<file path="config.mk">
export PLATFORM = asap7
export DESIGN_NAME = sram_access_arbiter
export DESIGN_NICKNAME = d
export VERILOG_FILES = /design/src/rtl/sram_access_arbiter.sv
export SDC_FILE = /design/constraint.sdc
export NUM_CORES = 1
export LEC_CHECK = 0
export BUFFER_PORTS_ARGS = -buffer_cell BUFx3_ASAP7_75t_R
export CAP_MARGIN = 10
export CORE_MARGIN = 2.5
export CORE_UTILIZATION = 30
export CORNER = TC
export CTS_CLUSTER_SIZE = 8
export DETAILED_ROUTE_END_ITERATION = 8
export PLACE_DENSITY = 0.51
export SLEW_MARGIN = 30
export SYNTH_ARGS = -nofsm -noshare
export SYNTH_HDL_FRONTEND = slang
export SYNTH_SLANG_ARGS = --single-unit
export TNS_END_PERCENT = 30
</file>
<file path="constraint.sdc">
# times in ps, capacitances in fF
create_clock -name i_clk -period 555 [get_ports i_clk]
set_input_delay 111 -clock i_clk [delete_from_list [all_inputs] [get_ports i_clk]]
set_output_delay 111 -clock i_clk [all_outputs]
set_load 1 [all_outputs]
</file>
<file path="src/rtl/sram_access_arbiter.sv">
`timescale 1ns/1ps
// sram_access_arbiter
// Request/acknowledge arbiter that shares one external SRAM between the
// delay effect (port D) and the looper (port L). Round-robin on ties, fixed
// access length of ACC_CYCLES bus cycles followed by one hold/ack cycle, and
// a saturating count of sample frames that start while the SRAM is in use.
module sram_access_arbiter #(
    parameter int ADDR_W     = 20,
    parameter int DATA_W     = 16,
    parameter int ACC_CYCLES = 2,
    parameter int CNT_W      = 8
) (
    input  logic              i_clk,
    input  logic              i_rst_n,
    input  logic              i_frame_start,
    input  logic              i_clr_overrun,
    input  logic              i_del_req,
    input  logic              i_del_we_n,
    input  logic [ADDR_W-1:0] i_del_addr,
    input  logic [DATA_W-1:0] i_del_wdata,
    output logic              o_del_ack,
    output logic [DATA_W-1:0] o_del_rdata,
    input  logic              i_loop_req,
    input  logic              i_loop_we_n,
    input  logic [ADDR_W-1:0] i_loop_addr,
    input  logic [DATA_W-1:0] i_loop_wdata,
    output logic              o_loop_ack,
    output logic [DATA_W-1:0] o_loop_rdata,
    output logic [ADDR_W-1:0] o_SRAM_ADDR,
    output logic              o_SRAM_WE_N,
    output logic              o_sram_dq_oe,
    output logic [DATA_W-1:0] o_sram_wdata,
    input  logic [DATA_W-1:0] i_sram_rdata,
    output logic              o_busy,
    output logic [1:0]        o_grant,
    output logic [CNT_W-1:0]  o_overrun_cnt
);

    typedef enum logic [1:0] {
        S_IDLE,
        S_ACCESS,
        S_DONE
    } state_t;

    localparam logic [3:0] ACC_LOAD = 4'(ACC_CYCLES - 1);

    state_t              state;
    state_t              state_nxt;
    logic [3:0]          cnt;
    logic                lat_we_n;
    logic [ADDR_W-1:0]   lat_addr;
    logic [DATA_W-1:0]   lat_wdata;
    logic                last_grant;   // 0 = D, 1 = L; also the current owner once granted
    logic                any_req;
    logic                grant_l;

    // L wins when it is alone, or when both ask and D was served last
    assign any_req = i_del_req | i_loop_req;
    assign grant_l = i_loop_req & (~i_del_req | ~last_grant);

    // State register; reset drops any access in flight
    always_ff @(posedge i_clk or negedge i_rst_n) begin
        // NOTE: clocked state uses non-blocking assignments so every register
        // samples the pre-edge values, independent of block ordering.
        if (!i_rst_n) state <= S_IDLE;
        else          state <= state_nxt;
    end

    // Next-state: idle -> fixed-length access -> one ack cycle -> idle
    always_comb begin
        // NOTE: every combinational output gets a default first so no path
        // leaves it unassigned, which would otherwise infer a latch.
        state_nxt = state;
        case (state)
            S_IDLE:   if (any_req) state_nxt = S_ACCESS;
            S_ACCESS: if (cnt == '0) state_nxt = S_DONE;
            S_DONE:   state_nxt = S_IDLE;
            default:  state_nxt = S_IDLE;
        endcase
    end

    // Request latch, round-robin memory, cycle counter and read-data capture
    always_ff @(posedge i_clk or negedge i_rst_n) begin
        if (!i_rst_n) begin
            cnt          <= '0;
            lat_we_n     <= 1'b1;
            lat_addr     <= '0;
            lat_wdata    <= '0;
            last_grant   <= 1'b1;
            o_del_rdata  <= '0;
            o_loop_rdata <= '0;
        end else begin
            case (state)
                S_IDLE: begin
                    if (any_req) begin
                        lat_we_n   <= grant_l ? i_loop_we_n  : i_del_we_n;
                        lat_addr   <= grant_l ? i_loop_addr  : i_del_addr;
                        lat_wdata  <= grant_l ? i_loop_wdata : i_del_wdata;
                        last_grant <= grant_l;
                        cnt        <= ACC_LOAD;
                    end
                end
                S_ACCESS: begin
                    if (cnt != '0) begin
                        cnt <= cnt - 4'd1;
                    end else if (lat_we_n) begin
                        // Final access edge: the SRAM output has settled
                        if (last_grant) o_loop_rdata <= i_sram_rdata;
                        else            o_del_rdata  <= i_sram_rdata;
                    end
                end
                default: ;
            endcase
        end
    end

    // Saturating overrun count: a frame began while the SRAM was wanted or busy
    always_ff @(posedge i_clk or negedge i_rst_n) begin
        if (!i_rst_n) begin
            o_overrun_cnt <= '0;
        end else if (i_clr_overrun) begin
            o_overrun_cnt <= '0;
        end else if (i_frame_start && (state != S_IDLE || any_req) &&
                     o_overrun_cnt != '1) begin
            o_overrun_cnt <= o_overrun_cnt + CNT_W'(1);
        end
    end

    // Bus outputs decoded from state, so reset parks the bus without a clock
    always_comb begin
        o_SRAM_ADDR  = '0;
        o_SRAM_WE_N  = 1'b1;
        o_sram_dq_oe = 1'b0;
        o_sram_wdata = '0;
        o_grant      = 2'b00;
        o_del_ack    = 1'b0;
        o_loop_ack   = 1'b0;
        o_busy       = (state != S_IDLE);
        case (state)
            S_ACCESS: begin
                o_SRAM_ADDR  = lat_addr;
                o_SRAM_WE_N  = lat_we_n;
                o_sram_dq_oe = ~lat_we_n;
                o_sram_wdata = lat_we_n ? '0 : lat_wdata;
                o_grant      = last_grant ? 2'b10 : 2'b01;
            end
            S_DONE: begin
                // WE_N already high; data stays driven one more cycle for hold
                o_SRAM_ADDR  = lat_addr;
                o_sram_dq_oe = ~lat_we_n;
                o_sram_wdata = lat_we_n ? '0 : lat_wdata;
                o_grant      = last_grant ? 2'b10 : 2'b01;
                o_del_ack    = ~last_grant;
                o_loop_ack   = last_grant;
            end
            default: ;
        endcase
    end

endmodule

</file>
; Word level (Yosys, flattened, before mapping)
; Cells that the tools add are included.
[op_classes]
reduce_logical = 15
n_bitwise = 7
add_sub_neg = 2
n_eq_ne = 6
mux = 20
[ops]
columns = cell, n
row1 = 16-bit 2-to-1 mux, 3
row2 = 20-bit 2-to-1 mux, 2
row3 = 8-bit 2-to-1 mux, 2
row4 = "8-bit by 1-bit adder with 8-bit output, second input constant", 1
row5 = 2-bit 2-to-1 mux, 4
row6 = 4-bit 2-to-1 mux, 2
row7 = "8-bit != test, second input constant", 1
row8 = 4-bit one-hot mux with 2 select lines, 1
row9 = 4-bit AND reduction, 2
row10 = "2-bit != test, second input constant", 3
row11 = 2-bit nonzero test, 3
row12 = 1-bit 2-to-1 mux, 5
row13 = 4-bit zero test, 1
row14 = 1-bit NOT, 4
row15 = 2-bit one-hot mux with 2 select lines, 1
row16 = 2-bit AND reduction, 2
row17 = 4-bit nonzero test, 1
row18 = "4-bit by 1-bit subtractor with 4-bit output, second input constant", 1
row19 = 3-bit AND reduction, 1
row20 = "2-bit by 1-bit == test with 1-bit output, second input constant", 1
row21 = "2-bit == test, second input constant", 1
row22 = 1-bit logical AND, 2
row23 = 2-bit zero test, 1
row24 = 1-bit OR, 2
row25 = 3 further kinds, 3
[totals]
word_cells = 59
output_inout_bits = 83
reg_bits = 84
in_bits = 96

; Logic depth before layout (Yosys ltp)
; Gate-level depths: netlist of run 1.
[depth]
ltp_word = 6
mapped_depth = 7

; Least setup slack after synthesis of run 1
; OpenSTA, ideal clock, no wires.
[synth_path]
kind = register to output
startpoint = register state[1]
endpoint = output port o_sram_wdata[10]
n_path_buf = 2
stages_incl_launch_ff = 6
slack_ps = 223.2
arrival_time_ps = 220.8
path_cell_list = DFFASRHQNx1 -> XNOR2x2 -> OR2x2 -> BUFx4f -> BUFx6f -> NOR2x1
[synth_between]
elab_chain_len = 3
[synth_lines]
columns = item, line
row1 = "start, declared", 47  ; state_t state;
row2 = "start signal, assigned", 66  ; else state <= state_nxt;
row3 = 2-bit by 1-bit == test with 1-bit output / 2-bit == test (equally long branches), 139  ; case (state)
row4 = 2-bit OR reduction (no source line) *, n/a
row5 = 16-bit 2-to-1 mux *, n/a
row6 = "end, declared", 32  ; output logic [DATA_W-1:0] o_sram_wdata,
; Mark *: on every way between the ends. The rest lies on a longest branch, timed or not.

; Worst setup path in the final report of run 1
[layout_path]
startpoint = register state[0]
endpoint = output port o_sram_wdata[13]
; Same word-level chain as after synthesis.

==> results.sh, run 1 <==
export IMPL_pwr_share_comb_pct=53.7
export IMPL_seqCellArea_um2=31.8
export IMPL_cts_setup_buffers=0
export IMPL_synth_ff_type="DFFASRHQNx1"
export IMPL_grt_use_total_pct=6.03
export IMPL_routabilityCongestion=0.521
export IMPL_portBuffers=178
export IMPL_switching_share_pct=40.7
export IMPL_hp_class="input pin to async pin"
export IMPL_routed_wl_mm=2.09
export IMPL_max_stage_delay_ps=98
export IMPL_place_hpwl_mm=1.57
export IMPL_pwr_share_clk_pct=11.5
export IMPL_worst_slew_pin_slew_ps=163
export IMPL_area_growth_pct=32.1
export IMPL_drv_cap=0
export IMPL_crit_buf_inv=1
export IMPL_synth_area_leader_cell="DFFASRHQNx1"
export IMPL_rsz0062_at_grt="false"
export IMPL_yosys_warnings=1
export IMPL_place_area_um2=88.5
export IMPL_holdBufCountCts=0
export IMPL_grt_pass1_vias=4944
export IMPL_critPathMaxFanout=17
export IMPL_switchingPower_uw=409
export IMPL_slowest_stage="DFFASRHQNx1"
export IMPL_min_period_ps=430
export IMPL_insertion_delay_ps=66
export IMPL_netlist_instances=451
export IMPL_drcViolationCount=0
export IMPL_avgSynthCellArea_um2=0.153
export IMPL_max_freq_mhz=2320
export IMPL_cts_path_max_buffers=2
export IMPL_ant_nets=0
export IMPL_skew_ps=5.03
export IMPL_tns_ps=0
export IMPL_cp_cell_sequence="XNOR2x2 -> OR2x2 -> NOR2x1 -> BUFx3"
export IMPL_setup_viol_count_final=0
export IMPL_status="finished, final reports clean"
export IMPL_io_pin_count=179
export IMPL_ys_ff_latch=84
export IMPL_final_cell_mix="182 x BUFx3, 84 x DFFASRHQNx1, 84 x TIEHIx1"
export IMPL_fp_dieH_um=20.2
export IMPL_cts_inserted_buffers=9
export IMPL_core_area_um2=225
export IMPL_power_density_nw_per_um2=11000
export IMPL_power_static_leakage_nw=65.3
export IMPL_multi_input_area_um2=31.2
export IMPL_num_vias=5416
export IMPL_clk_pin_slew_ps=28
export IMPL_ys_seq_area_share_pct=46.0
export IMPL_initial_core_util_pct=30.8
export IMPL_relSlewSlack_pct=49.2
export IMPL_wl_per_cell_um=2.58
export IMPL_crit_required_ps=444
export IMPL_final_max_slew_viol_count=0
export IMPL_grt_max_degree=59
export IMPL_synthArstFlopShare_pct=100
export IMPL_dieWidth_um=20.2
export IMPL_clock_root_buffer="BUFx4"
export IMPL_num_antenna_cells=0
export IMPL_synth_top_area_share_pct=46.0
export IMPL_start_kind="flip-flop"
export IMPL_cts_resized=0
export IMPL_fill_cells=1159
export IMPL_p_seq_share_pct=34.8
export IMPL_post_place_ws_ps=164
export IMPL_synth_distinct_cells=37
export IMPL_fin_nets=791
export IMPL_fin_ws_ps=125
export IMPL_via_per_inst=6.69
export IMPL_rows=55
export IMPL_layout_drive_gt1_share_pct=41.4
export IMPL_cp_end_kind="primary output"
export IMPL_cts_sinks=84
export IMPL_drt_iter0_drc=96
export IMPL_final_common_cell="BUFx3"
export IMPL_crit_arrival_ps=319
export IMPL_synth_area_leaders="DFFASRHQNx1 46%, AOI211x1 9.4%, AOI21x1 6.4%, OA211x2 6.2%, NOR2x1 5.2%"
export IMPL_period_share_pct=77.6
export IMPL_grt_pass1_wl_mm=3.06
export IMPL_internal_power_uw=596
export IMPL_gr_total_overflow=0
export IMPL_dieArea_um2=408
export IMPL_syn_cell_area_um2=69.2
export IMPL_design_area_um2=91.4
export IMPL_final_hold_viol_count=0
export IMPL_first_pass_iters=3
export IMPL_htreeDepth=3
export IMPL_cts_tree="done"
export IMPL_crit_family="flip-flops"
export IMPL_criticalPathCategory="flip-flop to primary output"
export IMPL_irDropWorstVdd_mv=2.71
-- worst paths after layout --
| path | startpoint | to | slack (ps) | cells after the start |
|---|---|---|---|---|
| max in group asynchronous | i_rst_n | lat_wdata[2] | 397 | 3 |
| max | state[0] | o_sram_wdata[13] | 125 | 4 |
| min reg2reg | lat_addr[17] | lat_addr[17] | 59 | 1 |
| min in group i_clk | i_clr_overrun | o_overrun_cnt[7] | 49 | 2 |
| min | i_rst_n | o_loop_rdata[5] | 37 | 1 |
| max reg2reg | last_grant | o_del_rdata[4] | 209 | 3 |
-- per-stage QoR --
step / std cells / utilization (%) / total power, mW / hold WS (ps)
2_1_floorplan: 534 / - / 0.715 / 58.4
3_3_place_gp: 790 / 39.4 / 0.898 / 60.0
3_5_place_dp: 790 / 39.4 / 0.901 / 60.1
4_1_cts: 806 / 40.2 / 1.02 / 45.6
5_1_grt: 810 / 40.7 / 1.06 / 31.2
6_report: 810 / 40.7 / 1.01 / 36.5
-- synthesized netlist by cell type (all sizes together) (4+ instances only) --
master	number
NOR2	41
NAND2	9
OR3	22
OA21	17
AOI211	37
AND3	27
BUF	38
DFFASRHQN	84
AO21	24
AND2	6
OR4	4
INV	52
AOI21	38
OA211	37
-- cell families after synthesis --
group | after synthesis | share of synthesized area [%]
XOR/XNOR | 2 | 0.463
AO/OA/AOI/OAI | 158 | 28.9
AND/OR/NAND/NOR | 116 | 15.6
other | 1 | 0.0632
buffers and inverters | 90 | 8.91
flip-flops | 84 | 46.0
-- worst reg2reg max path, stage by stage, from the launching register on --
cell and delay, ps:
DFFASRHQNx1 118, BUFx3 75, NAND2x2 98, AO21x2 41
-- metal layers --
layer | wire length [µm] | vias up | part of all wire [%] | global-route usage, %
M1 | - | 1975 | - | -
M2 | 788 | 2975 | 38 | 12.8
M3 | 795 | 348 | 38 | 9.42
M4 | 296 | 116 | 14 | 4.13
M5 | 207 | 2 | 9.9 | 3.90
M6 | 0 | 0 | 0 | 0
M7 | 0 | - | 0 | 0
-- power by group through the flow --
stage | combinational, mW | sequential [mW] | clock [mW]
floorplan | 0.374 | 0.341 | 0
global route | 0.576 | 0.355 | 0.125
finish | 0.539 | 0.350 | 0.116
detailed placement | 0.544 | 0.357 | 0
CTS | 0.546 | 0.351 | 0.119
global placement | 0.542 | 0.356 | 0
-- final cells by class --
class,count,share of cell area [%]
Clock buffer,12,1.53
Clock inverter,4,0.399
Inverter,52,2.58
Multi-Input combinational cell,276,34.1
Sequential cell,84,34.8
Tap cell,110,3.51
Tie cell,84,4.02
Timing Repair Buffer,188,19.0
-- state kept, by name (all words and copies together) (netlist names), 2 cells and up --
name	cells
o_del_rdata	16
state	2
cnt	4
lat_wdata	16
lat_addr	20
o_loop_rdata	16
o_overrun_cnt	8
No activity file was read; power rests on OpenSTA's default activity.
==> inputs of run 2 (changes only) <==
--- a/config.mk
+++ b/config.mk
@@ -12,7 +12,7 @@
 export CORNER = TC
 export CTS_CLUSTER_SIZE = 8
 export DETAILED_ROUTE_END_ITERATION = 8
-export PLACE_DENSITY = 0.51
+export PLACE_DENSITY = 0.53
 export SLEW_MARGIN = 30
 export SYNTH_ARGS = -nofsm -noshare
 export SYNTH_HDL_FRONTEND = slang
==> constraint.sdc (replaced) <==
# times in ps, capacitances in fF
create_clock -name i_clk -period 355 [get_ports i_clk]
set_input_delay 71 -clock i_clk [delete_from_list [all_inputs] [get_ports i_clk]]
set_output_delay 71 -clock i_clk [all_outputs]
set_load 1 [all_outputs]
==> run 2 against run 1 <==
Compared with the run above: first-iteration DRC count is 44% higher; global-route usage is 0.14 points lower; cell count is 0.37% higher; critical path depth stayed put; power is 56% higher; non-clock buffer count is 3 higher; clock-buffer cell count is 2 lower; core utilization is 0.11 points lower; combinational power is 61% higher; setup slack worse by 110 ps; critical endpoint unchanged; largest power group unchanged.
==> results.sh, run 2 (synthesis results as in run 1) <==
export IMPL_initial_core_util_pct=30.8
export IMPL_criticalPathCategory="flip-flop to primary output"
export IMPL_start_kind="flip-flop"
export IMPL_area_growth_pct=31.7
export IMPL_final_hold_viol_count=0
export IMPL_hp_class="input pin to flip-flop"
export IMPL_io_pin_count=179
export IMPL_p_seq_share_pct=34.1
export IMPL_final_common_cell="BUFx3"
export IMPL_tns_ps=0
export IMPL_num_vias=5318
export IMPL_wl_per_cell_um=2.51
export IMPL_regMostFlops="lat_addr"
export IMPL_max_freq_mhz=2950
export IMPL_drv_cap=0
export IMPL_routabilityCongestion=0.522
export IMPL_status="finished, final reports clean"
export IMPL_portBuffers=178
export IMPL_period_share_pct=95.6
export IMPL_crit_arrival_ps=268
export IMPL_switching_share_pct=41.4
export IMPL_rows=55
export IMPL_final_max_slew_viol_count=0
export IMPL_via_per_inst=6.54
export IMPL_rsz0062_at_grt="false"
export IMPL_ant_nets=0
export IMPL_routed_wl_mm=2.04
export IMPL_cts_tree="done"
export IMPL_m4_length_um=314
export IMPL_drt_iter0_drc=138
export IMPL_pwr_share_comb_pct=55.3
export IMPL_grt_pass1_wl_mm=2.98
export IMPL_final_util_pct=40.6
export IMPL_fin_nets=794
export IMPL_switchingPower_uw=649
export IMPL_grt_max_degree=73
export IMPL_first_pass_iters=4
export IMPL_setup_viol_count_final=0
export IMPL_insertion_delay_ps=66
export IMPL_crit_required_ps=284
export IMPL_dieWidth_um=20.2
export IMPL_cp_end_kind="primary output"
export IMPL_min_period_ps=339
export IMPL_fp_dieH_um=20.2
export IMPL_dieArea_um2=408
export IMPL_core_area_um2=225
export IMPL_cts_inserted_buffers=9
export IMPL_hold_slack_ps=6.95
export IMPL_critPathMaxFanout=17
export IMPL_final_cell_mix="184 x BUFx3, 84 x DFFASRHQNx1, 84 x TIEHIx1"
export IMPL_largest_register_ff_count=20
export IMPL_clock_root_buffer="BUFx4"
export IMPL_internal_power_uw=916
export IMPL_gr_total_overflow=0
export IMPL_clk_pin_slew_ps=29
export IMPL_cts_path_max_buffers=2
export IMPL_grt_pass1_vias=5048
export IMPL_num_antenna_cells=0
export IMPL_irDropWorstVdd_mv=3.93
export IMPL_drcViolationCount=0
export IMPL_power_density_nw_per_um2=17200
export IMPL_power_static_leakage_nw=64.4
export IMPL_worst_slew_pin_slew_ps=151
export IMPL_cts_sinks=84
export IMPL_pwr_share_clk_pct=10.6
export IMPL_layout_drive_gt1_share_pct=41.7
export IMPL_wl_m2_um=713
export IMPL_htreeDepth=3
export IMPL_grt_use_total_pct=5.89
export IMPL_wl_m3_um=861
export IMPL_holdBufCountCts=0
export IMPL_skew_ps=4.62
export IMPL_place_hpwl_mm=1.58
export IMPL_relSlewSlack_pct=52.9
## run 2: cell types whose count changed in the layout (fill, tap and decap cells not counted)
cell,before,now
OR2x2,2,1
BUFx4f,0,1
CKINVDCx5p33,0,1
BUFx12f,2,0
OR2x4,0,1
BUFx3,182,184
INVx3,2,1
BUFx6f,2,6
INVx4,2,4
BUFx10,2,0
BUFx16f,2,0
## run 2: final cells by class
cell class	instances	area, µm²
clock inverter	6	0.787
tap	110	3.21
tie	84	3.67
inverter	52	2.36
multi-input combinational	276	31.2
fill	1165	133
clock buffer	10	0.991
sequential	84	31.8
timing repair buffer	191	17.1
## run 2: power by group through the flow
stage / Sequential, mW / Combinational [mW] / Clock [mW]
CTS: 0.534 / 0.886 / 0.171
global placement: 0.542 / 0.879 / 0
global route: 0.540 / 0.925 / 0.178
floorplan: 0.533 / 0.584 / 0
detailed placement: 0.543 / 0.883 / 0
finish: 0.533 / 0.866 / 0.167
## run 2: critical path, cell delays in order, from the launching register on
cell	delay, ps
DFFASRHQNx1	65
XNOR2x2	41
OR2x4	48
NOR2x1	19
BUFx3	21
## run 2: stage by stage
step	cell area (µm²)	instances	power [mW]	worst slack (ps)
2_1_floorplan	72.8	534	1.12	63.2
3_3_place_gp	89.3	797	1.42	62.6
3_5_place_dp	89.3	797	1.43	61.8
4_1_cts	91.1	813	1.59	9.66
5_1_grt	91.2	813	1.64	0.652
6_report	91.2	813	1.57	15.7
## run 2: routing by layer
layer / up-vias / part of all wire (%) / track usage (%)
M6: 0 / 0 / 0
M5: 0 / 7.3 / 2.72
M7: - / 0 / 0
M1: 1981 / - / -
M2: 2922 / 35 / 11.7
M3: 321 / 42 / 10.2
M4: 94 / 15 / 4.77
## run 2: repair_timing
action,CTS,global route
resized for setup,1,2
setup endpoints to repair,1,11
setup buffers,0,0
## run 2: path summary, 6_finish.rpt
path	startpoint	to	slack (ps)	cells after the start
max	state[0]	o_sram_wdata[13]	16	4
min	i_clr_overrun	o_overrun_cnt[7]	7	2
max reg2reg	state[0]	lat_addr[6]	72	6
min reg2reg	lat_addr[16]	lat_addr[16]	58	1
max in group asynchronous	i_rst_n	lat_addr[17]	232	2
min in group asynchronous	i_rst_n	o_del_rdata[5]	20	1
==> inputs of run 3 (changes only) <==
--- a/config.mk
+++ b/config.mk
@@ -13,6 +13,7 @@
 export CTS_CLUSTER_SIZE = 8
 export DETAILED_ROUTE_END_ITERATION = 8
 export PLACE_DENSITY = 0.53
+export REMOVE_ABC_BUFFERS = 1
 export SLEW_MARGIN = 30
 export SYNTH_ARGS = -nofsm -noshare
 export SYNTH_HDL_FRONTEND = slang
==> run 3 against run 2 <==
Compared with the run above: critical path type unchanged; die area unchanged; sequential power hardly changed; wire length rose by 4.9%; first-iteration DRC count decreased by 25%; highest routed layer unchanged; sequential cell count unchanged; hold slack improved by 2.3 ps; power rose by 1.7%; register-to-register slack got worse by 6 ps; cell count fell by 0.12%; largest power group unchanged.
==> results.sh, run 3 (synthesis results as in run 1) <==
export IMPL_status="finished, final reports clean"
export IMPL_start_kind="flip-flop"
export IMPL_final_hold_viol_count=0
export IMPL_max_freq_mhz=2920
export IMPL_htreeDepth=3
export IMPL_worst_slew_pin_slew_ps=150
export IMPL_hold_depth=2
export IMPL_relSlewSlack_pct=53.0
export IMPL_ant_nets=0
export IMPL_cts_resized=0
export IMPL_rsz0062_at_grt="true"
export IMPL_cts_path_max_buffers=2
export IMPL_rows=55
export IMPL_crit_buf_inv=2
export IMPL_clock_root_buffer="BUFx4"
export IMPL_r2r_setup_slack_ps=67
export IMPL_critPathMaxFanout=72
export IMPL_min_period_ps=342
export IMPL_cp_end_kind="primary output"
export IMPL_setup_viol_count_final=0
export IMPL_post_place_ws_ps=69.2
export IMPL_cts_setup_buffers=0
export IMPL_irDropWorstVdd_mv=7.44
export IMPL_skew_ps=4.74
export IMPL_max_stage_delay_ps=76
export IMPL_insertion_delay_ps=65
export IMPL_regMostFlops="lat_addr"
export IMPL_grt_pass1_vias=5087
export IMPL_grt_pass1_wl_mm=3.15
export IMPL_holdBufCountCts=0
export IMPL_hold_start="i_clr_overrun"
export IMPL_grt_max_degree=73
export IMPL_area_growth_pct=31.8
export IMPL_fin_nets=793
export IMPL_num_antenna_cells=0
export IMPL_r2r_start="state[1]"
export IMPL_cp_num_cells=3
export IMPL_final_common_cell="BUFx3"
export IMPL_fin_ws_ps=12.6
export IMPL_portBuffers=178
export IMPL_pwr_share_clk_pct=11.6
export IMPL_crit_arrival_ps=271
export IMPL_whs_endpoint="o_overrun_cnt[7]"
export IMPL_switching_share_pct=40.7
export IMPL_via_per_inst=6.73
export IMPL_drv_cap=0
export IMPL_slowest_stage="DFFASRHQNx1"
export IMPL_final_cell_mix="183 x BUFx3, 84 x DFFASRHQNx1, 84 x TIEHIx1"
export IMPL_io_pin_count=179
export IMPL_gr_total_overflow=0
export IMPL_criticalPathCategory="flip-flop to primary output"
export IMPL_clk_pin_slew_ps=28
export IMPL_fp_dieH_um=20.2
export IMPL_power_mw=1.59
export IMPL_crit_family="flip-flops"
export IMPL_layout_drive_gt1_share_pct=41.6
export IMPL_routabilityCongestion=0.531
export IMPL_hp_class="input pin to flip-flop"
export IMPL_cts_sinks=84
export IMPL_cp_cell_sequence="BUFx10 -> AND3x1 -> BUFx3"
export IMPL_num_vias=5462
export IMPL_crit_required_ps=284
export IMPL_power_density_nw_per_um2=17400
export IMPL_r2r_end="lat_addr[3]"
export IMPL_drcViolationCount=0
export IMPL_cts_tree="done"
export IMPL_wl_per_cell_um=2.63
export IMPL_largest_register_ff_count=20
export IMPL_r2r_cells=6
export IMPL_period_share_pct=96.4
export IMPL_final_util_pct=40.6
export IMPL_drt_iter0_drc=104
export IMPL_power_static_leakage_nw=65.0
export IMPL_p_seq_share_pct=33.5
export IMPL_pwr_share_comb_pct=54.9
export IMPL_cts_inserted_buffers=9
export IMPL_internal_power_uw=944
export IMPL_routed_wl_mm=2.14
export IMPL_final_max_slew_viol_count=0
export IMPL_initial_core_util_pct=30.8
export IMPL_grt_use_total_pct=6.22
export IMPL_first_pass_iters=4
export IMPL_dieArea_um2=408
export IMPL_design_area_um2=91.2
export IMPL_switchingPower_uw=648
export IMPL_place_area_um2=89.3
export IMPL_place_hpwl_mm=1.62
export IMPL_core_area_um2=225
export IMPL_dieWidth_um=20.2
run 3: changes by cell type in the layout (fill, tap and decap cells not counted), sizes merged:
cell	before	now
INV	57	56
BUF	201	202
CKINVDC	1	0
run 3: worst max-delay path by stage:
stage                     from         endpoint  slack, ps
floorplan            i_del_req      lat_addr[0]       -251
global placement        cnt[2]   o_del_rdata[0]         72
detailed placement  i_loop_req     lat_addr[10]         69
CTS                   lat_we_n  o_sram_wdata[9]        0.5
global route          state[1]   o_SRAM_ADDR[3]         -2
finish              last_grant        o_del_ack         13
run 3: power groups by stage:
stage	Clock (mW)	Sequential [mW]	Combinational [mW]
global route	0.199	0.540	0.932
finish	0.185	0.533	0.874
global placement	0	0.541	0.882
detailed placement	0	0.542	0.885
CTS	0.190	0.533	0.888
floorplan	0	0.561	0.487
run 3: layout make-up:
cell class	instances	area [µm²]
multi-input cells	276	31.2
flip-flops and latches	84	31.8
clock inverters	4	0.365
fillers	1139	133
well taps	110	3.21
inverters	52	2.36
clock buffers	12	1.47
repair buffers	190	17.1
tie cells	84	3.67
run 3: routing by layer:
metal / track usage (%) / up-vias / wire length, µm
M7: 0 / - / 0
M6: 0 / 0 / 0
M5: 2.46 / 0 / 124
M4: 5.39 / 82 / 396
M3: 9.72 / 404 / 826
M2: 13.5 / 2997 / 790
M1: - / 1979 / -
run 3: worst reg2reg max path, stage delays in order (launching register included):
cell	delay (ps)
DFFASRHQNx1	67
BUFx3	31
NAND2x2	20
AO21x2	50
BUFx6f	49
AOI211x1	35
AOI21x1	17
run 3: through the flow:
stage / TNS (ps) / hold WS [ps] / cells
after detailed placement: 0 / 60.2 / 796
after CTS: 0 / 5.81 / 812
after global placement: 0 / 59.8 / 796
after global routing: -7.69 / 4.03 / 812
after floorplan: -10621 / 44.3 / 496
final: 0 / 9.21 / 812
